File: src/rtl/ahb_arbiter.sv
`default_nettype none
// ============================================================================
// Module      : ahb_arbiter
// Description : AHB bus arbiter for five masters. Decodes the round-robin
//               priority vector against the request lines. Registers a
//               one-hot grant. Re-arbitrates only at legal points: never
//               inside a fixed-length burst, and never while a lock is held.
// Revision    : 1.0 - initial release
// ============================================================================
module ahb_arbiter #(
  parameter int DEF_MST = 0
) (
  input  logic        clk,
  input  logic        rst,
  input  logic [4:0]  hbusreq,
  input  logic [4:0]  hlock,
  input  logic [24:0] prio,
  input  logic        hready,
  input  logic [1:0]  htrans,
  input  logic [2:0]  hburst,
  output logic [15:0] hgrantx,
  output logic [3:0]  hmaster,
  output logic        hmastlock
);

  localparam logic [1:0] HTRANS_IDLE   = 2'b00;
  localparam logic [1:0] HTRANS_BUSY   = 2'b01;
  localparam logic [1:0] HTRANS_NONSEQ = 2'b10;
  localparam logic [1:0] HTRANS_SEQ    = 2'b11;

  localparam logic [4:0] DEF_GRANT = 5'b00001 << DEF_MST;

  typedef enum logic [1:0] {
    ARB   = 2'd0,
    BURST = 2'd1,
    LOCK  = 2'd2
  } state_t;

  state_t      state, state_nxt;
  logic [3:0]  cnt, cnt_nxt;
  logic [4:0]  grant;
  logic [4:0]  winner;
  logic [2:0]  gidx;
  logic        arb;

  // A slot counts only when it holds exactly one master id.
  function automatic logic is_onehot(input logic [4:0] v);
    return (v != 5'd0) && ((v & (v - 5'd1)) == 5'd0);
  endfunction

  assign hgrantx = {11'd0, grant};

  // Priority decode. Slot 0 is the fallback. Slots 4..1 are scanned so
  // that slot 1 is applied last and therefore wins.
  always_comb begin
    logic [4:0] slot;
    winner = DEF_GRANT;
    slot   = prio[24:20];
    if (is_onehot(slot) && ((slot & hbusreq) != 5'd0)) winner = slot;
    for (int k = 4; k >= 1; k--) begin
      slot = prio[24-5*k -: 5];
      if (is_onehot(slot) && ((slot & hbusreq) != 5'd0)) winner = slot;
    end
  end

  // Index of the currently granted master.
  always_comb begin
    gidx = 3'd0;
    for (int i = 0; i < 5; i++) begin
      if (grant[i]) gidx = 3'(i);
    end
  end

  // Next-state logic: decides whether this cycle is an arbitration point.
  always_comb begin
    state_nxt = state;
    cnt_nxt   = cnt;
    arb       = 1'b0;
    case (state)
      ARB: begin
        if (hready) begin
          if ((htrans == HTRANS_NONSEQ) && (hburst[2:1] != 2'b00)) begin
            // A fixed-length burst starts; the grant is frozen for its duration.
            state_nxt = BURST;
            case (hburst[2:1])
              2'b01:   cnt_nxt = 4'd3;
              2'b10:   cnt_nxt = 4'd7;
              default: cnt_nxt = 4'd15;
            endcase
          end else begin
            arb = 1'b1;
          end
        end
      end
      BURST: begin
        if (hready) begin
          case (htrans)
            HTRANS_SEQ: begin
              // The grant moves on the last SEQ so the new owner is ready
              // during the final data phase.
              if (cnt <= 4'd1) arb = 1'b1;
              else             cnt_nxt = cnt - 4'd1;
            end
            HTRANS_IDLE, HTRANS_NONSEQ: arb = 1'b1;
            HTRANS_BUSY: ;
            default: ;
          endcase
        end
      end
      LOCK: begin
        // hmaster trails the grant by one accepted cycle. The lock is
        // released only after ownership has caught up with the grant.
        if (hready && (hmaster[2:0] == gidx) && !hlock[hmaster[2:0]]) arb = 1'b1;
      end
      default: state_nxt = ARB;
    endcase
    if (arb) begin
      cnt_nxt   = 4'd0;
      state_nxt = ((winner & hlock) != 5'd0) ? LOCK : ARB;
    end
  end

  // State, beat counter, grant and bus ownership registers.
  always_ff @(posedge clk) begin
    if (rst) begin
      state     <= ARB;
      cnt       <= 4'd0;
      grant     <= DEF_GRANT;
      hmaster   <= 4'(DEF_MST);
      hmastlock <= 1'b0;
    end else begin
      state <= state_nxt;
      cnt   <= cnt_nxt;
      if (arb) grant <= winner;
      if (hready) begin
        hmaster   <= {1'b0, gidx};
        hmastlock <= hlock[gidx];
      end
    end
  end

endmodule
`default_nettype wire
File: config.mk
export PLATFORM = ihp-sg13g2
export DESIGN_NAME = ahb_arbiter
export DESIGN_NICKNAME = d
export VERILOG_FILES = /design/src/rtl/ahb_arbiter.sv
export SDC_FILE = /design/constraint.sdc
export NUM_CORES = 1
export LEC_CHECK = 0
export BUFFER_PORTS_ARGS = -buffer_cell sg13g2_buf_2
export CORE_ASPECT_RATIO = 0.75
export CORE_MARGIN = 30
export CORE_UTILIZATION = 40
export CTS_CLUSTER_SIZE = 5
export DETAILED_ROUTE_END_ITERATION = 6
export PLACE_DENSITY = 0.62
export SYNTH_ARGS = -nofsm -noshare
export SYNTH_HDL_FRONTEND = slang
export SYNTH_SLANG_ARGS = --single-unit
File: constraint.sdc
create_clock -name clk -period 2.95 [get_ports clk]
set_clock_uncertainty 0.2 [all_clocks]
set_input_delay 0.1475 -clock clk [delete_from_list [all_inputs] [get_ports clk]]
set_output_delay 0.1475 -clock clk [all_outputs]
set_load 0.01 [all_outputs]
==> results of run 1 <==
-- logic make-up (layout without fill, tap and decap cells) --
kind of cell | count (synthesis) | in the layout
mux | 3 | 3
xor+xnor | 6 | 6
compound gates | 75 | 75
simple gates | 112 | 112
other cells | 2 | 27
buf+inv | 38 | 84
flops | 15 | 15
-- worst paths after layout --
kind              startpoint       end  slack (ns)  cells after the start
setup / recovery  hmaster[1]    cnt[0]        1.32                      9
hold reg to reg       cnt[3]    cnt[3]        0.11                      2
setup reg to reg  hmaster[1]    cnt[0]        1.32                      9
hold / removal      hlock[4]  state[1]        0.03                      3
-- routing by layer --
metal,up-vias,GRT usage [%]
Metal5,-,0
Metal4,0,0
Metal1,1012,-
Metal2,831,11.9
Metal3,25,8.89
-- Yosys cell counts (4+ instances only) --
master and n:
a21o_1 4, a21oi_1 28, a221oi_1 9, a22oi_1 16, and3_1 4, buf_1 15, dfrbpq_1 15, inv_1 22
nand2_1 18, nand2b_1 8, nand3_1 9, nor2_1 27, nor2b_1 10, nor3_1 11, nor4_1 6, o21ai_1 17
xnor2_1 4
-- stage by stage --
stage	hold WS, ns	setup WS, ns	cells	area (sq um)
2_1_floorplan	0.000217	1.51	276	3110
3_5_place_dp	0.103	1.22	314	3480
6_report	0.0252	1.32	322	3590
4_1_cts	0.0187	1.30	322	3590
5_1_grt	0.0142	1.16	322	3590
3_3_place_gp	0.101	1.23	314	3480
-- power by group --
part	switching [uW]	internal, uW
clock	52.0	63.1
sequential	11.5	296
combinational	95.8	73.5
-- registers in the layout (all words and copies together), names as in the netlist --
register,count
hmastlock,1
grant,5
state,2
hmaster,3
cnt,4
-- repair_timing --
action | in CTS | in global routing
setup buffers | 0 | 0
endpoints found under the hold margin | 7 | 0
setup endpoints to repair | 0 | 0
hold buffers | 2 | 0
-- final cells by class --
cell class / instances / area share [%]
Tie cell: 27 / 5.46
Clock buffer: 5 / 2.02
Sequential cell: 15 / 20.5
Clock inverter: 1 / 0.152
Inverter: 22 / 3.34
Timing Repair Buffer: 56 / 14.4
Multi-Input combinational cell: 196 / 54.2
-- tightest hold or removal path: cells and delay by family --
| family | cells | cell delay [ns] |
|---|---|---|
| buffers and inverters | 1 | 0.07 |
| AO/OA/AOI/OAI | 2 | 0.16 |
==> flow_summary.json, run 1 <==
{
  "tns_ns": 0,
  "drc_errors": 0,
  "syn_area_sq_um": 2930,
  "core_area_sq_um": 7070,
  "yosys_warnings": 1,
  "root_buffer": "buf_4",
  "multi_input_area_sq_um": 1940,
  "ctsResizeCount": 0,
  "worst_slew_margin_rel_pct": 86.5,
  "die_x_um": 159,
  "wire_per_inst_um": 24.8,
  "max-cap-violations": 0,
  "utilization_pct": 50.8,
  "cp.buffers_inverters": 2,
  "grt_pass1_vias": 1984,
  "peakVddDrop_mv": 1.64,
  "cts_tree": "built",
  "grt_use_total_pct": 5.11,
  "drv_fanout": 0,
  "seq_area_frac_synth_pct": 25.1,
  "seq_area_sq_um": 735,
  "path_clk_slew_ns": 0.04,
  "syn_to_final_growth_pct": 22.4,
  "syn_inst": 251,
  "final_antenna_net_count": 0,
  "required_ns": 2.81,
  "endpoint_kind": "flip-flop",
  "synth_top_area_share_pct": 25.1,
  "overflow": 0,
  "drive_above_1_share_pct": 19.3,
  "htree_levels": 2,
  "synth.ff_latch_count": 15,
  "grt_pass1_wl_um": 12500,
  "clockBufferDepth": 2,
  "arrival_ns": 1.49,
  "start_kind": "flip-flop",
  "fmax_mhz": 615,
  "min_period_ns": 1.63,
  "clk_latency_ns": 0.19,
  "syn_area_per_cell_sq_um": 11.7,
  "synth_compound_area_share_pct": 26.5,
  "p_leak_uw": 0.220,
  "min_path_type": "input port to flip-flop",
  "wl_metal3_um": 3890,
  "antenna_found_initial": 0,
  "synth_top_cell_by_area": "dfrbpq_1",
  "slew_viol_final": 0,
  "die_h_um": 134,
  "critPathKind": "flip-flop to flip-flop",
  "num_io_pins": 64,
  "yosysUniqueCellTypes": 34,
  "finalHoldViolCount": 0,
  "cpPeakStageDelay_ns": 0.26,
  "numPortBuffers": 50,
  "final_common_cell": "buf_2",
  "crit_family": "compound AO/OA/AOI/OAI gates",
  "rsz0062_at_grt": "no",
  "die_area_sq_um": 21300,
  "worstPathCellList": "mux2_1 > nor4_1 > a21oi_1 > o21ai_1 > a21o_1 > buf_1 > inv_1 > nand2_1 > nor2_1",
  "dr_total_vias": 1868,
  "outcome": "completed",
  "drt_iter0_drc": 90,
  "num_rows": 19,
  "finalPower_uw": 592,
  "dr_wl_metal4_um": 91,
  "dpl.hpwl_um": 6870,
  "grt_max_degree": 9,
  "worst_pin_slew_ns": 0.337,
  "fin_nets": 366,
  "cp_max_fo": 7,
  "top_layer": "Metal4",
  "p_per_area_nw_per_um2": 165,
  "drt_wl_total_um": 8000,
  "critPathSlowestCell": "dfrbpq_1",
  "finalSetupViolations": 0,
  "synthMuxAreaShare_pct": 1.86,
  "synth_xor_xnor_area_share_pct": 2.97,
  "initial_utilization_pct": 41.5,
  "layout_common_cells": "50 x buf_2, 28 x a21oi_1, 27 x nor2_1, 23 x inv_1, 18 x nand2_1",
  "netlist_top_cells_area": "dfrbpq_1 25%, a21oi_1 8.7%, nor2_1 6.7%",
  "synth_ff_type": "dfrbpq_1",
  "drt-metal2-wl_um": 4020,
  "cts_made_buffers": 5,
  "yosys.area_share.simple_pct": 34.9,
  "viasPerCell": 5.80,
  "place.gp.congestion": 0.524,
  "num_antenna_cells": 0,
  "nFillCells": 483,
  "min_period_over_period_pct": 55.1,
  "synth_comb_area_leader": "simple AND/OR/NAND/NOR gates",
  "drt-pass1-iter-count": 4,
  "clock_sinks": 15,
  "taps": 0
}
(Power assumes the default switching activity.)
==> inputs of run 2 (changes only) <==
==> constraint.sdc (replaced) <==
create_clock -name clk -period 1.6 [get_ports clk]
set_clock_uncertainty 0.2 [all_clocks]
set_input_delay 0.08 -clock clk [delete_from_list [all_inputs] [get_ports clk]]
set_output_delay 0.08 -clock clk [all_outputs]
set_load 0.01 [all_outputs]
==> run 2 against run 1 <==
Non-clock buffer count grew 26. Via count grew 7.2%. Flip-flop and latch count is the same. Critical path depth grew 1. Final area grew 6.4%. Power grew 89%. First-iteration DRC count grew 18%. Die area is the same. Clock power grew 81%.
==> flow_summary.json, run 2 (synthesis gave the netlist of run 1 again) <==
{
  "outcome": "completed",
  "hp-start": "hlock[3]",
  "reg2reg_depth": 8,
  "r2r_slack_ns": 0.14,
  "required_ns": 1.45,
  "clkPwrFrac_pct": 18.6,
  "die_area_sq_um": 21300,
  "path_clk_slew_ns": 0.04,
  "worstPathCellList": "dlygate4sd3_1 > buf_2 > mux2_1 > nor4_1 > a21oi_1 > o21ai_1 > a21o_2 > buf_1 > o21ai_1 > a21oi_1",
  "final_common_cell": "buf_2",
  "viasPerCell": 5.76,
  "reg_top3": "grant x5, cnt x4, hmaster x3",
  "fmax_mhz": 655,
  "use_metal3_pct": 9.39,
  "initial_utilization_pct": 41.5,
  "pwr-share-comb_pct": 31.0,
  "drive_above_1_share_pct": 19.8,
  "seq_area_sq_um": 735,
  "finalSetupViolations": 0,
  "p_sw_uw": 301,
  "finalPower_uw": 1120,
  "grt_use_metal4_pct": 0,
  "utilization_pct": 54.0,
  "grt_most_used_layer": "Metal2",
  "grt_max_degree": 9,
  "drt_iter0_drc": 106,
  "min_period_over_period_pct": 95.4,
  "antenna_found_initial": 0,
  "drc_errors": 0,
  "slew_viol_final": 0,
  "clk_latency_ns": 0.19,
  "place.gp.congestion": 0.526,
  "num_rows": 19,
  "use_metal2_pct": 12.5,
  "top_register": "grant",
  "r2r_start": "grant[2]",
  "min_path_type": "input port to flip-flop",
  "dr_total_vias": 2003,
  "overflow": 0,
  "largest_register_ffs": 5,
  "worst_slew_margin_rel_pct": 88.4,
  "cts_made_buffers": 5,
  "start_kind": "input port",
  "numPortBuffers": 50,
  "multi_input_area_sq_um": 1950,
  "fin_nets": 392,
  "worstReg2RegEnd": "grant[1]",
  "num_io_pins": 64,
  "peakVddDrop_mv": 6.03,
  "grt_pass1_vias": 2116,
  "min_path_cells": 4,
  "core_area_sq_um": 7070,
  "finalHoldViolCount": 0,
  "clock_sinks": 15,
  "drv_fanout": 0,
  "seqPwrFrac_pct": 50.3,
  "cts_tree": "built",
  "htree_levels": 2,
  "grt_pass1_wl_um": 13100,
  "worstHoldEndpoint": "state[1]",
  "cpPeakStageDelay_ns": 0.36,
  "syn_to_final_growth_pct": 30.3,
  "die_h_um": 134,
  "num_antenna_cells": 0,
  "dpl.hpwl_um": 7100,
  "tns_ns": 0,
  "cp_max_fo": 7,
  "wire_per_inst_um": 24.0,
  "rsz0062_at_grt": "no",
  "p_per_area_nw_per_um2": 293,
  "taps": 0,
  "nFillCells": 451,
  "final_antenna_net_count": 0,
  "arrival_ns": 1.38,
  "layout_common_cells": "55 x buf_2, 28 x a21oi_1, 27 x nor2_1, 23 x inv_1, 22 x buf_1",
  "min_period_ns": 1.53,
  "root_buffer": "buf_4",
  "critPathSlowestCell": "dlygate4sd3_1",
  "drt-pass1-iter-count": 4,
  "worst_pin_slew_ns": 0.290,
  "drt_wl_total_um": 8350,
  "swShare_pct": 26.9,
  "grt_use_total_pct": 5.38,
  "die_x_um": 159,
  "critPathKind": "input port to flip-flop",
  "max-cap-violations": 0,
  "p_leak_uw": 0.213,
  "clockBufferDepth": 2,
  "endpoint_kind": "flip-flop",
  "p_int_uw": 817
}
## run 2: changes by cell type in the layout (fill, tap and decap cells not counted), sizes merged
cell         change
buf             +23
dlygate4sd3      +3
## run 2: worst max-delay path by stage
stage	startpoint	endpoint	slack, ns	cells after the start
6_report	hlock[0]	grant[1]	0.07	10
5_1_grt	hlock[0]	grant[1]	0.008	10
4_1_cts	hlock[0]	grant[1]	0.02	10
3_5_place_dp	prio[12]	state[1]	-0.002	9
3_3_place_gp	prio[12]	state[1]	0.001	9
2_1_floorplan	hmaster[1]	grant[3]	0.19	8
## run 2: critical path, delay by kind of cell
family	cells	cell delay (ns)
AO/OA/AOI/OAI	5	0.51
buffers and inverters	3	0.56
multiplexers	1	0.12
AND/OR/NAND/NOR	1	0.12
## run 2: final cells by class
| cell class | count | area share, % |
|---|---|---|
| multi-input combinational | 196 | 51.0 |
| timing repair buffer | 82 | 19.4 |
| sequential | 15 | 19.2 |
| tie | 27 | 5.13 |
| inverter | 22 | 3.14 |
| clock buffer | 5 | 1.90 |
| clock inverter | 1 | 0.143 |
## run 2: per-stage QoR
stage | std cells | hold slack, ns | setup slack [ns] | instance area, sq um
floorplan | 276 | -0.0673 | 0.191 | 3110
global placement | 335 | 0.0722 | 0.00145 | 3640
detailed placement | 335 | 0.0706 | -0.00249 | 3640
CTS | 346 | 0.0144 | 0.0169 | 3800
global route | 348 | 0.0331 | 0.00787 | 3820
finish | 348 | 0.0253 | 0.0741 | 3820
## run 2: what timing repair did
item                                    in CTS  in global routing
hold buffers                                 5                  0
setup buffers                                0                  2
endpoints found under the setup margin       0                  7
resized for setup                            0                  2
hold endpoints to repair                     9                  0
## run 2: power by group through the flow
stage | Clock [uW] | Sequential, uW | Combinational (uW)
floorplan | 0 | 571 | 190
global placement | 0 | 568 | 328
detailed placement | 0 | 568 | 329
CTS | 219 | 562 | 338
global route | 236 | 565 | 385
finish | 208 | 563 | 347
## run 2: layer usage
layer / up-vias / wire, um
Metal3: 27 / 4080
Metal4: 2 / 62
Metal2: 911 / 4200
Metal1: 1063 / -
Metal5: - / 14
==> inputs of run 3 (changes only) <==
--- a/config.mk
+++ b/config.mk
@@ -5,13 +5,14 @@
 export SDC_FILE = /design/constraint.sdc
 export NUM_CORES = 1
 export LEC_CHECK = 0
+export ABC_AREA = 1
 export BUFFER_PORTS_ARGS = -buffer_cell sg13g2_buf_2
 export CORE_ASPECT_RATIO = 0.75
 export CORE_MARGIN = 30
 export CORE_UTILIZATION = 40
 export CTS_CLUSTER_SIZE = 5
 export DETAILED_ROUTE_END_ITERATION = 6
-export PLACE_DENSITY = 0.62
+export PLACE_DENSITY = 0.61
 export SYNTH_ARGS = -nofsm -noshare
 export SYNTH_HDL_FRONTEND = slang
 export SYNTH_SLANG_ARGS = --single-unit
==> run 3 against run 2 <==
Via count fell by 2.0%. Critical path depth rose by 3. Utilization fell by 2.9 points. Flip-flop and latch count did not move. Global-route usage fell by 0.30 points. Largest power group unchanged. Sequential power fell by 0.7%. Register-to-register slack improved by 0.02 ns. Die area rose by 4.3%.
==> flow_summary.json, run 3 <==
{
  "r2r_start": "hmaster[1]",
  "dr_total_vias": 1962,
  "initial_utilization_pct": 40.9,
  "r2r_slack_ns": 0.16,
  "place.gp.congestion": 0.538,
  "layout_common_cells": "67 x nand2_1, 50 x buf_2, 46 x inv_1, 31 x o21ai_1, 26 x a21oi_1",
  "critPathKind": "input port to flip-flop",
  "die_x_um": 162,
  "required_ns": 1.45,
  "wl_metal3_um": 4050,
  "clock_sinks": 15,
  "critical_path.most_common_cell": "nand2_1",
  "p_per_area_nw_per_um2": 280,
  "grt_use_total_pct": 5.08,
  "synth_top_area_share_pct": 23.4,
  "arrival_ns": 1.34,
  "cp.buffers_inverters": 4,
  "outcome": "completed",
  "final_common_cell": "nand2_1",
  "synth_ff_type": "dfrbpq_1",
  "worst_pin_slew_ns": 0.286,
  "synthMuxAreaShare_pct": 0,
  "grt_pass1_vias": 2061,
  "yosys.area_share.simple_pct": 41.4,
  "hp-start": "prio[17]",
  "cp_max_fo": 7,
  "p_leak_uw": 0.242,
  "start_kind": "input port",
  "synth_xor_xnor_area_share_pct": 1.85,
  "endpoint_kind": "flip-flop",
  "stdcell_count": 388,
  "num_rows": 20,
  "syn_to_final_growth_pct": 25.0,
  "yosys_warnings": 1,
  "largest_register_ffs": 5,
  "drive_above_1_share_pct": 25.5,
  "core_area_sq_um": 7690,
  "dr_wl_metal4_um": 60,
  "max-cap-violations": 0,
  "taps": 0,
  "drt_iter0_drc": 80,
  "synth_comb_area_leader": "simple AND/OR/NAND/NOR gates",
  "numPortBuffers": 50,
  "final_antenna_net_count": 0,
  "drt-pass1-iter-count": 4,
  "synth.ff_latch_count": 15,
  "drc_errors": 0,
  "top_register": "grant",
  "tns_ns": 0,
  "netlist_top_cells_area": "dfrbpq_1 23%, nand2_1 16%, o21ai_1 8.9%",
  "cpPeakStageDelay_ns": 0.36,
  "viasPerCell": 5.06,
  "min_period_ns": 1.49,
  "worstHoldEndpoint": "grant[2]",
  "antenna_found_initial": 0,
  "num_io_pins": 64,
  "seq_area_frac_synth_pct": 23.4,
  "min_path_type": "input port to flip-flop",
  "yosysUniqueCellTypes": 28,
  "cts_tree": "built",
  "reg2reg_depth": 12,
  "overflow": 0,
  "critPathSlowestCell": "dlygate4sd3_1",
  "clk_latency_ns": 0.18,
  "crit_family": "buffers and inverters",
  "htree_levels": 2,
  "drv_fanout": 0,
  "ys_top_cells_by_count": "68 x nand2_1, 47 x inv_1, 31 x o21ai_1",
  "syn_area_sq_um": 3140,
  "yosysMostFrequentCell": "nand2_1",
  "slew_viol_final": 0,
  "dpl.hpwl_um": 7040,
  "worstReg2RegEnd": "cnt[1]",
  "finalPower_uw": 1100,
  "num_antenna_cells": 0,
  "reg_top3": "grant x5, cnt x4, hmaster x3",
  "min_path_cells": 5,
  "grt_max_degree": 9,
  "fmax_mhz": 672,
  "placed_cells": 371,
  "finalSetupViolations": 0,
  "cts_made_buffers": 5,
  "peakVddDrop_mv": 2.93,
  "fin_nets": 432,
  "syn_inst": 308,
  "die_h_um": 137,
  "synth_top_cell_by_area": "dfrbpq_1",
  "worst_slew_margin_rel_pct": 88.6,
  "min_period_over_period_pct": 92.9,
  "grt_pass1_wl_um": 12600,
  "wire_per_inst_um": 20.8,
  "finalHoldViolCount": 0,
  "syn_area_per_cell_sq_um": 10.2,
  "drt-metal2-wl_um": 3980,
  "clockBufferDepth": 2,
  "worstPathCellList": "dlygate4sd3_1 > buf_2 > o21ai_1 > nand3_1 > nand2_1 > nand3_1 > nand2_1 > nand4_1 > nand2_1 > buf_1 > nor2_2 > inv_1 > a221oi_1",
  "synth_compound_area_share_pct": 20.1,
  "drt_wl_total_um": 8090,
  "die_area_sq_um": 22200,
  "rsz0062_at_grt": "no",
  "path_clk_slew_ns": 0.04,
  "root_buffer": "buf_4",
  "top_layer": "Metal4"
}
-- run 3: report_power, final --
group          switching (uW)  internal [uW]
clock network            95.6            116
logic                     199            130
registers                16.0            543
total                     311            789
-- run 3: tightest hold or removal path, stage by stage --
cell	delay, ns
buf_2	0.07
nor2_2	0.08
nor2_1	0.05
nand2_1	0.04
o21ai_1	0.04
-- run 3: final cells by class --
class	count	area [sq um]
clock buffers	5	72.6
clock inverters	1	5.44
fillers	527	3760
inverters	52	299
multi-input cells	225	2020
flip-flops and latches	15	735
tie cells	27	196
repair buffers	63	602
-- run 3: worst max path at each step --
stage / startpoint / end / slack [ns] / cells past startpoint
after floorplan: grant[2] / cnt[1] / 0.29 / 12
after global placement: prio[0] / state[1] / 0.11 / 15
after detailed placement: prio[0] / state[1] / 0.1 / 15
after CTS: prio[19] / state[1] / 0.03 / 16
after global routing: hlock[0] / state[0] / 0.002 / 13
final: hlock[0] / cnt[1] / 0.11 / 13
-- run 3: kinds of logic after synthesis --
group | count (synthesis)
compound gates | 67
simple gates | 154
buf+inv | 66
xor+xnor | 4
flops | 15
other cells | 2
-- run 3: per-layer routing --
metal   GRT usage, %  up-vias
Metal1             -     1106
Metal5             0        -
Metal2          11.3      839
Metal3          9.19       17
Metal4             0        0
-- run 3: per-stage QoR --
stage / cell area, sq um / hold WS (ns) / utilization, % / worst slack, ns
final: 3930 / 0.00720 / 51.1 / 0.113
after global routing: 3930 / 0.0263 / 51.1 / 0.00220
after CTS: 3860 / 0.000477 / 50.2 / 0.0308
after detailed placement: 3690 / 0.0811 / 47.9 / 0.0983
after global placement: 3690 / 0.0825 / 47.9 / 0.108
after floorplan: 3330 / -0.0444 / - / 0.295
-- run 3: what timing repair did --
| item | CTS | global route |
|---|---|---|
| setup buffers | 0 | 6 |
| hold buffers | 6 | 0 |
| endpoints found under the setup margin | 0 | 5 |
| hold endpoints to repair | 10 | 0 |
| resized for setup | 0 | 10 |
